`src/rtl/avm_arbit.sv`:
```
// rtl/avm_arbit.sv - two-requester Avalon-MM arbiter for the HyperRAM controller port
//
// Purpose: shares one Avalon-MM controller port between requesters s0 and s1.
// A grant is held for a whole burst: every write beat, or every returned read
// word. When both requesters ask at once, the one that did not own the last
// completed burst wins.
//
// Ports:
//   clk_i, rst_i             clock; synchronous active-high reset
//   s0_avm_* / s1_avm_*      requester ports (write, read, address[31:0],
//                            writedata[15:0], byteenable[1:0], burstcount[7:0]
//                            in; readdata[15:0], readdatavalid, waitrequest out)
//   m_avm_*                  controller port (same fields, opposite direction)

module avm_arbit (
  input  logic        clk_i,
  input  logic        rst_i,

  input  logic        s0_avm_write_i,
  input  logic        s0_avm_read_i,
  input  logic [31:0] s0_avm_address_i,
  input  logic [15:0] s0_avm_writedata_i,
  input  logic [1:0]  s0_avm_byteenable_i,
  input  logic [7:0]  s0_avm_burstcount_i,
  output logic [15:0] s0_avm_readdata_o,
  output logic        s0_avm_readdatavalid_o,
  output logic        s0_avm_waitrequest_o,

  input  logic        s1_avm_write_i,
  input  logic        s1_avm_read_i,
  input  logic [31:0] s1_avm_address_i,
  input  logic [15:0] s1_avm_writedata_i,
  input  logic [1:0]  s1_avm_byteenable_i,
  input  logic [7:0]  s1_avm_burstcount_i,
  output logic [15:0] s1_avm_readdata_o,
  output logic        s1_avm_readdatavalid_o,
  output logic        s1_avm_waitrequest_o,

  output logic        m_avm_write_o,
  output logic        m_avm_read_o,
  output logic [31:0] m_avm_address_o,
  output logic [15:0] m_avm_writedata_o,
  output logic [1:0]  m_avm_byteenable_o,
  output logic [7:0]  m_avm_burstcount_o,
  input  logic [15:0] m_avm_readdata_i,
  input  logic        m_avm_readdatavalid_i,
  input  logic        m_avm_waitrequest_i
);

  typedef enum logic [1:0] {
    IDLE        = 2'd0,
    ACTIVE      = 2'd1,
    WRITE_BURST = 2'd2,
    READ_WAIT   = 2'd3
  } state_t;

  state_t      state, state_nxt;
  logic        grant, grant_nxt;
  logic        last_grant, last_grant_nxt;
  logic [7:0]  remaining, remaining_nxt;

  logic        s0_req, s1_req, arb_pick;
  logic        sel_write, sel_read;
  logic [7:0]  sel_burstcount;

  assign s0_req = s0_avm_write_i | s0_avm_read_i;
  assign s1_req = s1_avm_write_i | s1_avm_read_i;

  // Contention goes to whoever did not own the last completed burst.
  assign arb_pick = (s0_req && s1_req) ? ~last_grant : s1_req;

  assign sel_write      = grant ? s1_avm_write_i      : s0_avm_write_i;
  assign sel_read       = grant ? s1_avm_read_i       : s0_avm_read_i;
  assign sel_burstcount = grant ? s1_avm_burstcount_i : s0_avm_burstcount_i;

  always_comb begin
    state_nxt      = state;
    grant_nxt      = grant;
    last_grant_nxt = last_grant;
    remaining_nxt  = remaining;

    m_avm_write_o      = 1'b0;
    m_avm_read_o       = 1'b0;
    m_avm_address_o    = grant ? s1_avm_address_i    : s0_avm_address_i;
    m_avm_writedata_o  = grant ? s1_avm_writedata_i  : s0_avm_writedata_i;
    m_avm_byteenable_o = grant ? s1_avm_byteenable_i : s0_avm_byteenable_i;
    m_avm_burstcount_o = sel_burstcount;

    s0_avm_readdata_o      = m_avm_readdata_i;
    s1_avm_readdata_o      = m_avm_readdata_i;
    s0_avm_readdatavalid_o = 1'b0;
    s1_avm_readdatavalid_o = 1'b0;
    s0_avm_waitrequest_o   = 1'b1;
    s1_avm_waitrequest_o   = 1'b1;

    case (state)
      IDLE: begin
        if (s0_req || s1_req) begin
          grant_nxt = arb_pick;
          state_nxt = ACTIVE;
        end
      end

      ACTIVE: begin
        m_avm_write_o = sel_write;
        m_avm_read_o  = sel_read;
        if (grant) s1_avm_waitrequest_o = m_avm_waitrequest_i;
        else       s0_avm_waitrequest_o = m_avm_waitrequest_i;
        if (!m_avm_waitrequest_i) begin
          if (sel_read) begin
            remaining_nxt = (sel_burstcount == 8'd0) ? 8'd1 : sel_burstcount;
            state_nxt     = READ_WAIT;
          end else if (sel_write) begin
            // Burstcount 0 and 1 are both single-beat writes.
            if (sel_burstcount <= 8'd1) begin
              remaining_nxt  = 8'd0;
              state_nxt      = IDLE;
              last_grant_nxt = grant;
            end else begin
              remaining_nxt = sel_burstcount - 8'd1;
              state_nxt     = WRITE_BURST;
            end
          end
        end
      end

      WRITE_BURST: begin
        // Reads are masked so a mixed strobe cannot start a read mid-burst.
        m_avm_write_o = sel_write;
        if (grant) s1_avm_waitrequest_o = m_avm_waitrequest_i;
        else       s0_avm_waitrequest_o = m_avm_waitrequest_i;
        if (sel_write && !m_avm_waitrequest_i) begin
          remaining_nxt = remaining - 8'd1;
          if (remaining == 8'd1) begin
            state_nxt      = IDLE;
            last_grant_nxt = grant;
          end
        end
      end

      READ_WAIT: begin
        if (m_avm_readdatavalid_i) begin
          if (grant) s1_avm_readdatavalid_o = 1'b1;
          else       s0_avm_readdatavalid_o = 1'b1;
          remaining_nxt = remaining - 8'd1;
          if (remaining == 8'd1) begin
            state_nxt      = IDLE;
            last_grant_nxt = grant;
          end
        end
      end

      default: state_nxt = IDLE;
    endcase

    // Hold the requester-visible outputs quiet for the whole reset cycle, not
    // just from the edge after reset is seen.
    if (rst_i) begin
      m_avm_write_o          = 1'b0;
      m_avm_read_o           = 1'b0;
      s0_avm_waitrequest_o   = 1'b1;
      s1_avm_waitrequest_o   = 1'b1;
      s0_avm_readdatavalid_o = 1'b0;
      s1_avm_readdatavalid_o = 1'b0;
    end
  end

  always_ff @(posedge clk_i) begin
    if (rst_i) begin
      state      <= IDLE;
      grant      <= 1'b0;
      last_grant <= 1'b1;
      remaining  <= 8'd0;
    end else begin
      state      <= state_nxt;
      grant      <= grant_nxt;
      last_grant <= last_grant_nxt;
      remaining  <= remaining_nxt;
    end
  end

endmodule

```
`config.mk`:
```
export PLATFORM = ihp-sg13g2
export DESIGN_NAME = avm_arbit
export DESIGN_NICKNAME = d
export VERILOG_FILES = /design/src/rtl/avm_arbit.sv
export SDC_FILE = /design/constraint.sdc
export NUM_CORES = 1
export LEC_CHECK = 0
export BUFFER_PORTS_ARGS = -buffer_cell sg13g2_buf_2
export CAP_MARGIN = 30
export CORE_ASPECT_RATIO = 1.4
export CORE_MARGIN = 20
export CORE_UTILIZATION = 40
export CTS_BUF_LIST = sg13g2_buf_2 sg13g2_buf_4 sg13g2_buf_8
export DETAILED_ROUTE_END_ITERATION = 6
export PLACE_DENSITY = 0.94
export SYNTH_ARGS = -nofsm -noshare
export SYNTH_HDL_FRONTEND = slang
export SYNTH_SLANG_ARGS = --single-unit
```
`constraint.sdc`:
```
create_clock -name clk_i -period 2.5 [get_ports clk_i]
set_clock_uncertainty 0.2 [all_clocks]
set_input_delay 0.625 -clock clk_i [delete_from_list [all_inputs] [get_ports clk_i]]
set_output_delay 0.625 -clock clk_i [all_outputs]
set_load 0.02 [all_outputs]
```
==> results.py, run 1 <==
metrics = {
    "sta": {
        "drv_slew": 0,
        "rsz0062_at_grt": "false",
        "drv_fanout": 0,
        "hold_violations": 0,
        "fin_setup_tns_ps": 0,
        "fin_crit_ps": 2100,
        "whs_ps": 134,
        "tightest_slew_ps": 261,
        "max_slew_margin_pct": 89.6,
        "finalWorstSetupSlack_ps": 402,
        "fmax_ghz": 0.477,
        "setup_viol": 0,
        "fin_crit_sh_pct": 83.9,
    },
    "setup_path": {
        "worst_path_most_repeated_cell": "buf_2",
        "crit_family": "buffers and inverters",
        "startpoint_type": "flip-flop",
        "worstPathMaxFanout": 8,
        "worst_setup_path_end_kind": "output pin",
        "crit_chain": "buf_8, buf_1, buf_2, buf_2, mux2_1, buf_2",
        "critPathKind": "flip-flop to output pin",
        "cp.required_ps": 1670,
        "slowest_stage": "dfrbpq_1",
        "arrival_ps": 1270,
        "max_stage_delay_ps": 260,
        "critPathBufInv": 5,
    },
    "placed_design": {
        "placed_area_um2": 5020,
        "place.gp.congestion": 0.697,
        "pre_cts_ws_ps": 509,
        "port_buffers": 187,
        "post-dp-hpwl_um": 12500,
    },
    "power": {
        "power_density_nw_per_um2": 163,
        "power_leakage_nw": 239,
        "peakVddDrop_mv": 1.10,
        "p_total_mw": 0.823,
    },
    "global_routing": {
        "grt_pass1_vias": 2532,
        "antenna_found_initial": 0,
        "top_usage_layer": "Metal2",
        "metal3_usage_pct": 16.4,
        "gr-usage-metal2_pct": 26.7,
        "grt_pass1_wl_um": 19600,
        "track_usage_pct": 10.6,
        "grt_overflow": 0,
        "grtUsagemetal4_pct": 0.574,
        "grt_max_degree": 9,
    },
    "floorplan": {
        "die_w_um": 119,
        "die_h_um": 150,
        "fp.dieArea_um2": 17900,
        "start_util_pct": 42.0,
        "nWellTaps": 0,
        "ios": 236,
        "core_area_um2": 8280,
        "std_cell_rows": 28,
    },
    "detailed_routing": {
        "drc": 0,
        "metal3_length_um": 6230,
        "drtPass1Iterations": 4,
        "metal2_length_um": 6910,
        "via_per_inst": 5.85,
        "antenna_left": 0,
        "drt_iter0_drc": 183,
        "wl_um": 13900,
        "wl_per_cell_um": 31.6,
        "metal4_length_um": 768,
        "route.vias.total": 2573,
    },
    "clock_network": {
        "clkLatencyLatePin_ps": 180,
        "cts_buffer_depth": 2,
        "ctsHoldBuffers": 0,
        "cts_root_buf": "buf_4",
        "cts.sinks": 12,
        "htreeDepth": 1,
        "post_cts_resized": 0,
        "cts_tree": "done",
        "path_clk_slew_ps": 50,
        "cts_buffers": 3,
        "post-cts-setup-buffer-count": 0,
    },
    "job": {
        "drv_cap": 0,
    },
    "yosys": {
        "avgSynthCellArea_um2": 13.1,
        "yosysWarnings": 1,
        "yosysUniqueCellTypes": 32,
        "synth_area_leader_cell": "mux2_1",
        "ys_seq_area_share_pct": 16.9,
        "yosys.area.top_type_share_pct": 32.3,
        "synth_area_um2": 3480,
        "synth_cells": 266,
        "synth-seq-cells": 12,
        "synth.area.top_cells": "mux2_1, dfrbpq_1, buf_1",
    },
    "final_layout": {
        "fin_area_um2": 5060,
        "fill_cells": 452,
        "drive_above_1_share_pct": 44.5,
        "final_nets": 582,
        "antenna_cells": 0,
        "area_growth_pct": 45.5,
    },
    "status": {
        "status": "complete, no violations",
    },
    "hold_path": {
        "hold_path_class": "flip-flop to flip-flop",
    },
}
[cells in the mapped netlist (all sizes together)]
| master | n |
|---|---|
| mux2 | 62 |
| buf | 46 |
| a21oi | 19 |
| nor2 | 16 |
| nand2 | 14 |
| o21ai | 14 |
| a21o | 13 |
| dfrbpq | 12 |
| and2 | 10 |
| nor3 | 10 |
| inv | 7 |
| nor2b | 6 |
| a22oi | 5 |
| nand2b | 5 |
| nand4 | 5 |
| nor4 | 5 |
| or2 | 4 |
| nand3 | 3 |
| a221oi | 2 |
| or4 | 2 |
| and3 | 1 |
| nand3b | 1 |
| or3 | 1 |
| tiehi | 1 |
| xnor2 | 1 |
| xor2 | 1 |
[where the power goes]
group	internal (mW)	switching, mW
sequential	0.285	0.0168
combinational	0.214	0.221
clock	0.0442	0.0422
[per-layer routing]
layer | share of wire (%) | up-vias
Metal5 | 0 | -
Metal4 | 5.5 | 0
Metal3 | 45 | 149
Metal2 | 50 | 1163
Metal1 | - | 1261
[cell families after synthesis]
kind of cell    count (synthesis)  synth area share (%)
simple gates                   83                  21.4
xor+xnor                        2                 0.835
mux                            62                  32.3
flops                          12                  16.9
compound gates                 53                  15.8
buf+inv                        53                  12.5
other cells                     1                 0.209
[worst paths after layout]
path / startpoint / to / slack [ps] / depth (start not counted)
worst max-delay path: grant / m_avm_address_o[8] / 400 / 6
worst max register to register: grant / last_grant / 670 / 9
worst min register to register: remaining[5] / remaining[5] / 130 / 2
worst min-delay path: remaining[5] / remaining[5] / 130 / 2
[through the flow]
| stage | util (%) | instances |
|---|---|---|
| after global routing | 61.1 | 440 |
| after detailed placement | 60.6 | 437 |
| after floorplan | - | 277 |
| after global placement | 60.6 | 437 |
| after CTS | 61.1 | 440 |
| final | 61.1 | 440 |
[placed cells by master (no fill, tap or decap)]
cell type  count
xor2_1         1
xnor2_1        1
buf_1         16
buf_2        189
or4_1          2
mux2_1        62
nor2b_2        1
dfrbpq_1      12
or3_1          1
nor2b_1        5
and3_1         1
nor4_1         5
nand2b_1       5
a22oi_1        5
nand2_2        1
a21oi_1       19
a21o_1        12
nand3_1        3
nor2_1        16
or2_1          4
inv_1          7
nand2_1       13
o21ai_1       14
nand4_1        5
and2_1        10
a21o_2         1
buf_4          3
buf_8          1
nor3_1        10
a221oi_1       2
tiehi         12
nand3b_1       1
[area by class of cell]
| cell class | instances | area [µm²] | share of cell area (%) |
|---|---|---|---|
| inverters | 7 | 38.1 | 0.753 |
| tie cells | 12 | 87.1 | 1.72 |
| multi-input cells | 200 | 2450 | 48.4 |
| flip-flops and latches | 12 | 588 | 11.6 |
| clock buffers | 3 | 43.5 | 0.861 |
| repair buffers | 206 | 1850 | 36.6 |
[flip-flops by register name, indices dropped and copies added, names as in the netlist]
| signal | flops |
|---|---|
| remaining | 8 |
| state | 2 |
| grant | 1 |
| last_grant | 1 |
[worst register-to-register path: cells and delay by family, from the launching register on]
family | cells | stage delay [ps]
compound gates | 1 | 140
flops | 1 | 240
simple gates | 5 | 730
buf+inv | 3 | 410
Power figures use the tool's default switching activity.
==> run 2, diff against run 1 <==
Settings changed: ABC_AREA set to 1, CORE_UTILIZATION 40 to 39, PLACE_DENSITY 0.94 to 0.92.
Clock period 2.5 ns to 2 ns, I/O delays scaled along.
==> run 2 against run 1 <==
  * Hold slack got worse by 6.5 ps
  * Register-to-register slack worse by 420 ps
  * Routed wire length decreased by 7.7%
  * Critical path type unchanged
  * Utilization shrank 3.0 points
  * Worst setup slack worse by 290 ps
  * Cell area grew 0.22%
  * Die area grew 2.6%
  * First-iteration DRC count shrank 2.2%
  * Sequential share of layout area barely moved
  * Synthesized cell count rose by 14%
  * Global-route usage decreased by 1.7 points
==> results.py, run 2 <==
metrics = {
    "status": {
        "status": "complete, no violations",
    },
    "clock_network": {
        "htreeDepth": 1,
        "cts_root_buf": "buf_4",
        "path_clk_slew_ps": 50,
        "cts_buffers": 3,
        "cts_buffer_depth": 2,
        "post-cts-setup-buffer-count": 0,
        "cts.sinks": 12,
        "post_cts_resized": 0,
        "ctsHoldBuffers": 0,
        "cts_tree": "done",
        "clkLatencyLatePin_ps": 170,
    },
    "global_routing": {
        "antenna_found_initial": 0,
        "grt_pass1_wl_um": 17600,
        "grt_pass1_vias": 2325,
        "grt_overflow": 0,
        "grt_max_degree": 9,
        "track_usage_pct": 8.88,
    },
    "final_layout": {
        "top_regs": "remaining x8, state x2",
        "fin_area_um2": 5070,
        "drive_above_1_share_pct": 46.6,
        "final_nets": 618,
        "regMostFlops": "remaining",
        "area_growth_pct": 44.1,
        "antenna_cells": 0,
        "largest_register_ffs": 8,
        "final_cell_mix": "buf_2, mux2_1, nand2_1",
        "mostFrequentLayoutCell": "buf_2",
    },
    "yosys": {
        "avgSynthCellArea_um2": 11.6,
        "yosysWarnings": 1,
        "yosys-top-cells-count": "mux2_1, nand2_1, buf_1",
        "synth_area_leader_cell": "mux2_1",
        "synth-seq-cells": 12,
        "synth_area_um2": 3520,
        "ys_seq_area_share_pct": 16.7,
        "synth_cells": 303,
        "yosys.area.top_type_share_pct": 25.8,
        "synth-main-ff-cell": "dfrbpq_1",
        "post-synth-top-count-cell": "mux2_1",
        "synth.area.top_cells": "mux2_1, dfrbpq_1, nand2_1",
        "yosysUniqueCellTypes": 29,
    },
    "floorplan": {
        "start_util_pct": 40.3,
        "std_cell_rows": 29,
        "die_w_um": 120,
        "die_h_um": 152,
        "fp.dieArea_um2": 18300,
        "nWellTaps": 0,
        "ios": 236,
        "core_area_um2": 8730,
    },
    "sta": {
        "rsz0062_at_grt": "false",
        "max_slew_margin_pct": 89.3,
        "setup_viol": 0,
        "whs_ps": 127,
        "hold_violations": 0,
        "fin_crit_ps": 1890,
        "drv_slew": 0,
        "drv_fanout": 0,
        "fin_crit_sh_pct": 94.5,
        "finalWorstSetupSlack_ps": 111,
        "tightest_slew_ps": 269,
        "fmax_ghz": 0.529,
        "fin_setup_tns_ps": 0,
    },
    "power": {
        "seq_power_share_pct": 26.4,
        "power_density_nw_per_um2": 366,
        "switching_share_pct": 44.0,
        "power_leakage_nw": 265,
        "power_switching_mw": 0.818,
        "peakVddDrop_mv": 3.66,
        "p_comb_share_pct": 67.8,
        "pwr-share-clk_pct": 5.8,
        "internal-power_mw": 1.04,
    },
    "placed_design": {
        "placed_area_um2": 5030,
        "port_buffers": 187,
        "post-dp-hpwl_um": 11700,
        "pre_cts_ws_ps": 202,
        "place.gp.congestion": 0.614,
    },
    "detailed_routing": {
        "drc": 0,
        "drt_iter0_drc": 179,
        "antenna_left": 0,
        "via_per_inst": 5.26,
        "route.vias.total": 2503,
        "wl_um": 12800,
        "wl_per_cell_um": 26.9,
        "drtPass1Iterations": 4,
    },
    "setup_path": {
        "critPathKind": "flip-flop to output pin",
        "max_stage_delay_ps": 290,
        "slowest_stage": "dfrbpq_1",
        "arrival_ps": 1190,
        "worstPathMaxFanout": 8,
        "startpoint_type": "flip-flop",
        "worst_setup_path_end_kind": "output pin",
        "cp.required_ps": 1300,
        "worst_path_most_repeated_cell": "buf_2",
        "crit_chain": "buf_2, buf_1, mux2_1, buf_2",
    },
    "job": {
        "drv_cap": 0,
    },
    "hold_path": {
        "hold_path_class": "flip-flop to flip-flop",
    },
}
[run 2: worst paths after layout]
check / startpoint / to / slack (ps) / depth (start not counted)
setup / recovery: grant / m_avm_address_o[12] / 110 / 4
setup reg to reg: grant / last_grant / 250 / 11
hold / removal: remaining[6] / remaining[6] / 130 / 2
hold reg to reg: remaining[6] / remaining[6] / 130 / 2
[run 2: metal layers]
layer,global-route usage (%),wire [µm],vias to the layer above
Metal1,-,-,1299
Metal2,20.9,5990,1103
Metal4,1.04,524,6
Metal3,14.2,6260,95
Metal5,0.101,51,-
[run 2: cell families after synthesis]
group                     count (synthesis)  share of synthesized area [%]
AOI/OAI and AO/OA                        42                           11.4
xor gates and xnor gates                  3                           1.24
buffers and inverters                    83                           17.5
DFF                                      12                           16.7
muxes                                    50                           25.8
other                                     1                          0.206
and+or+nand+nor                         112                           27.2
[run 2: final cells by class]
type	count	area, µm²
multi-input cells	207	2310
fillers	492	3660
inverters	39	225
flip-flops and latches	12	588
tie cells	12	87.1
repair buffers	203	1820
clock buffers	3	43.5
[run 2: per-stage QoR]
stage	total power [mW]	std cells	utilization, %
3_5_place_dp	1.74	473	57.6
2_1_floorplan	1.39	314	-
5_1_grt	1.98	476	58.1
3_3_place_gp	1.71	473	57.6
4_1_cts	1.86	476	58.1
6_report	1.86	476	58.1
[run 2: critical path: cells and delay by family, from the launching register on]
kind | cells | cell delay, ps
buffers and inverters | 3 | 500
DFF | 1 | 290
muxes | 1 | 230
[run 2: power by group through the flow]
stage / Combinational [mW] / Sequential [mW] / Clock (mW)
final: 1.26 / 0.490 / 0.108
after detailed placement: 1.25 / 0.495 / 0
after CTS: 1.25 / 0.490 / 0.112
after floorplan: 0.909 / 0.480 / 0
after global placement: 1.22 / 0.491 / 0
after global routing: 1.36 / 0.500 / 0.121
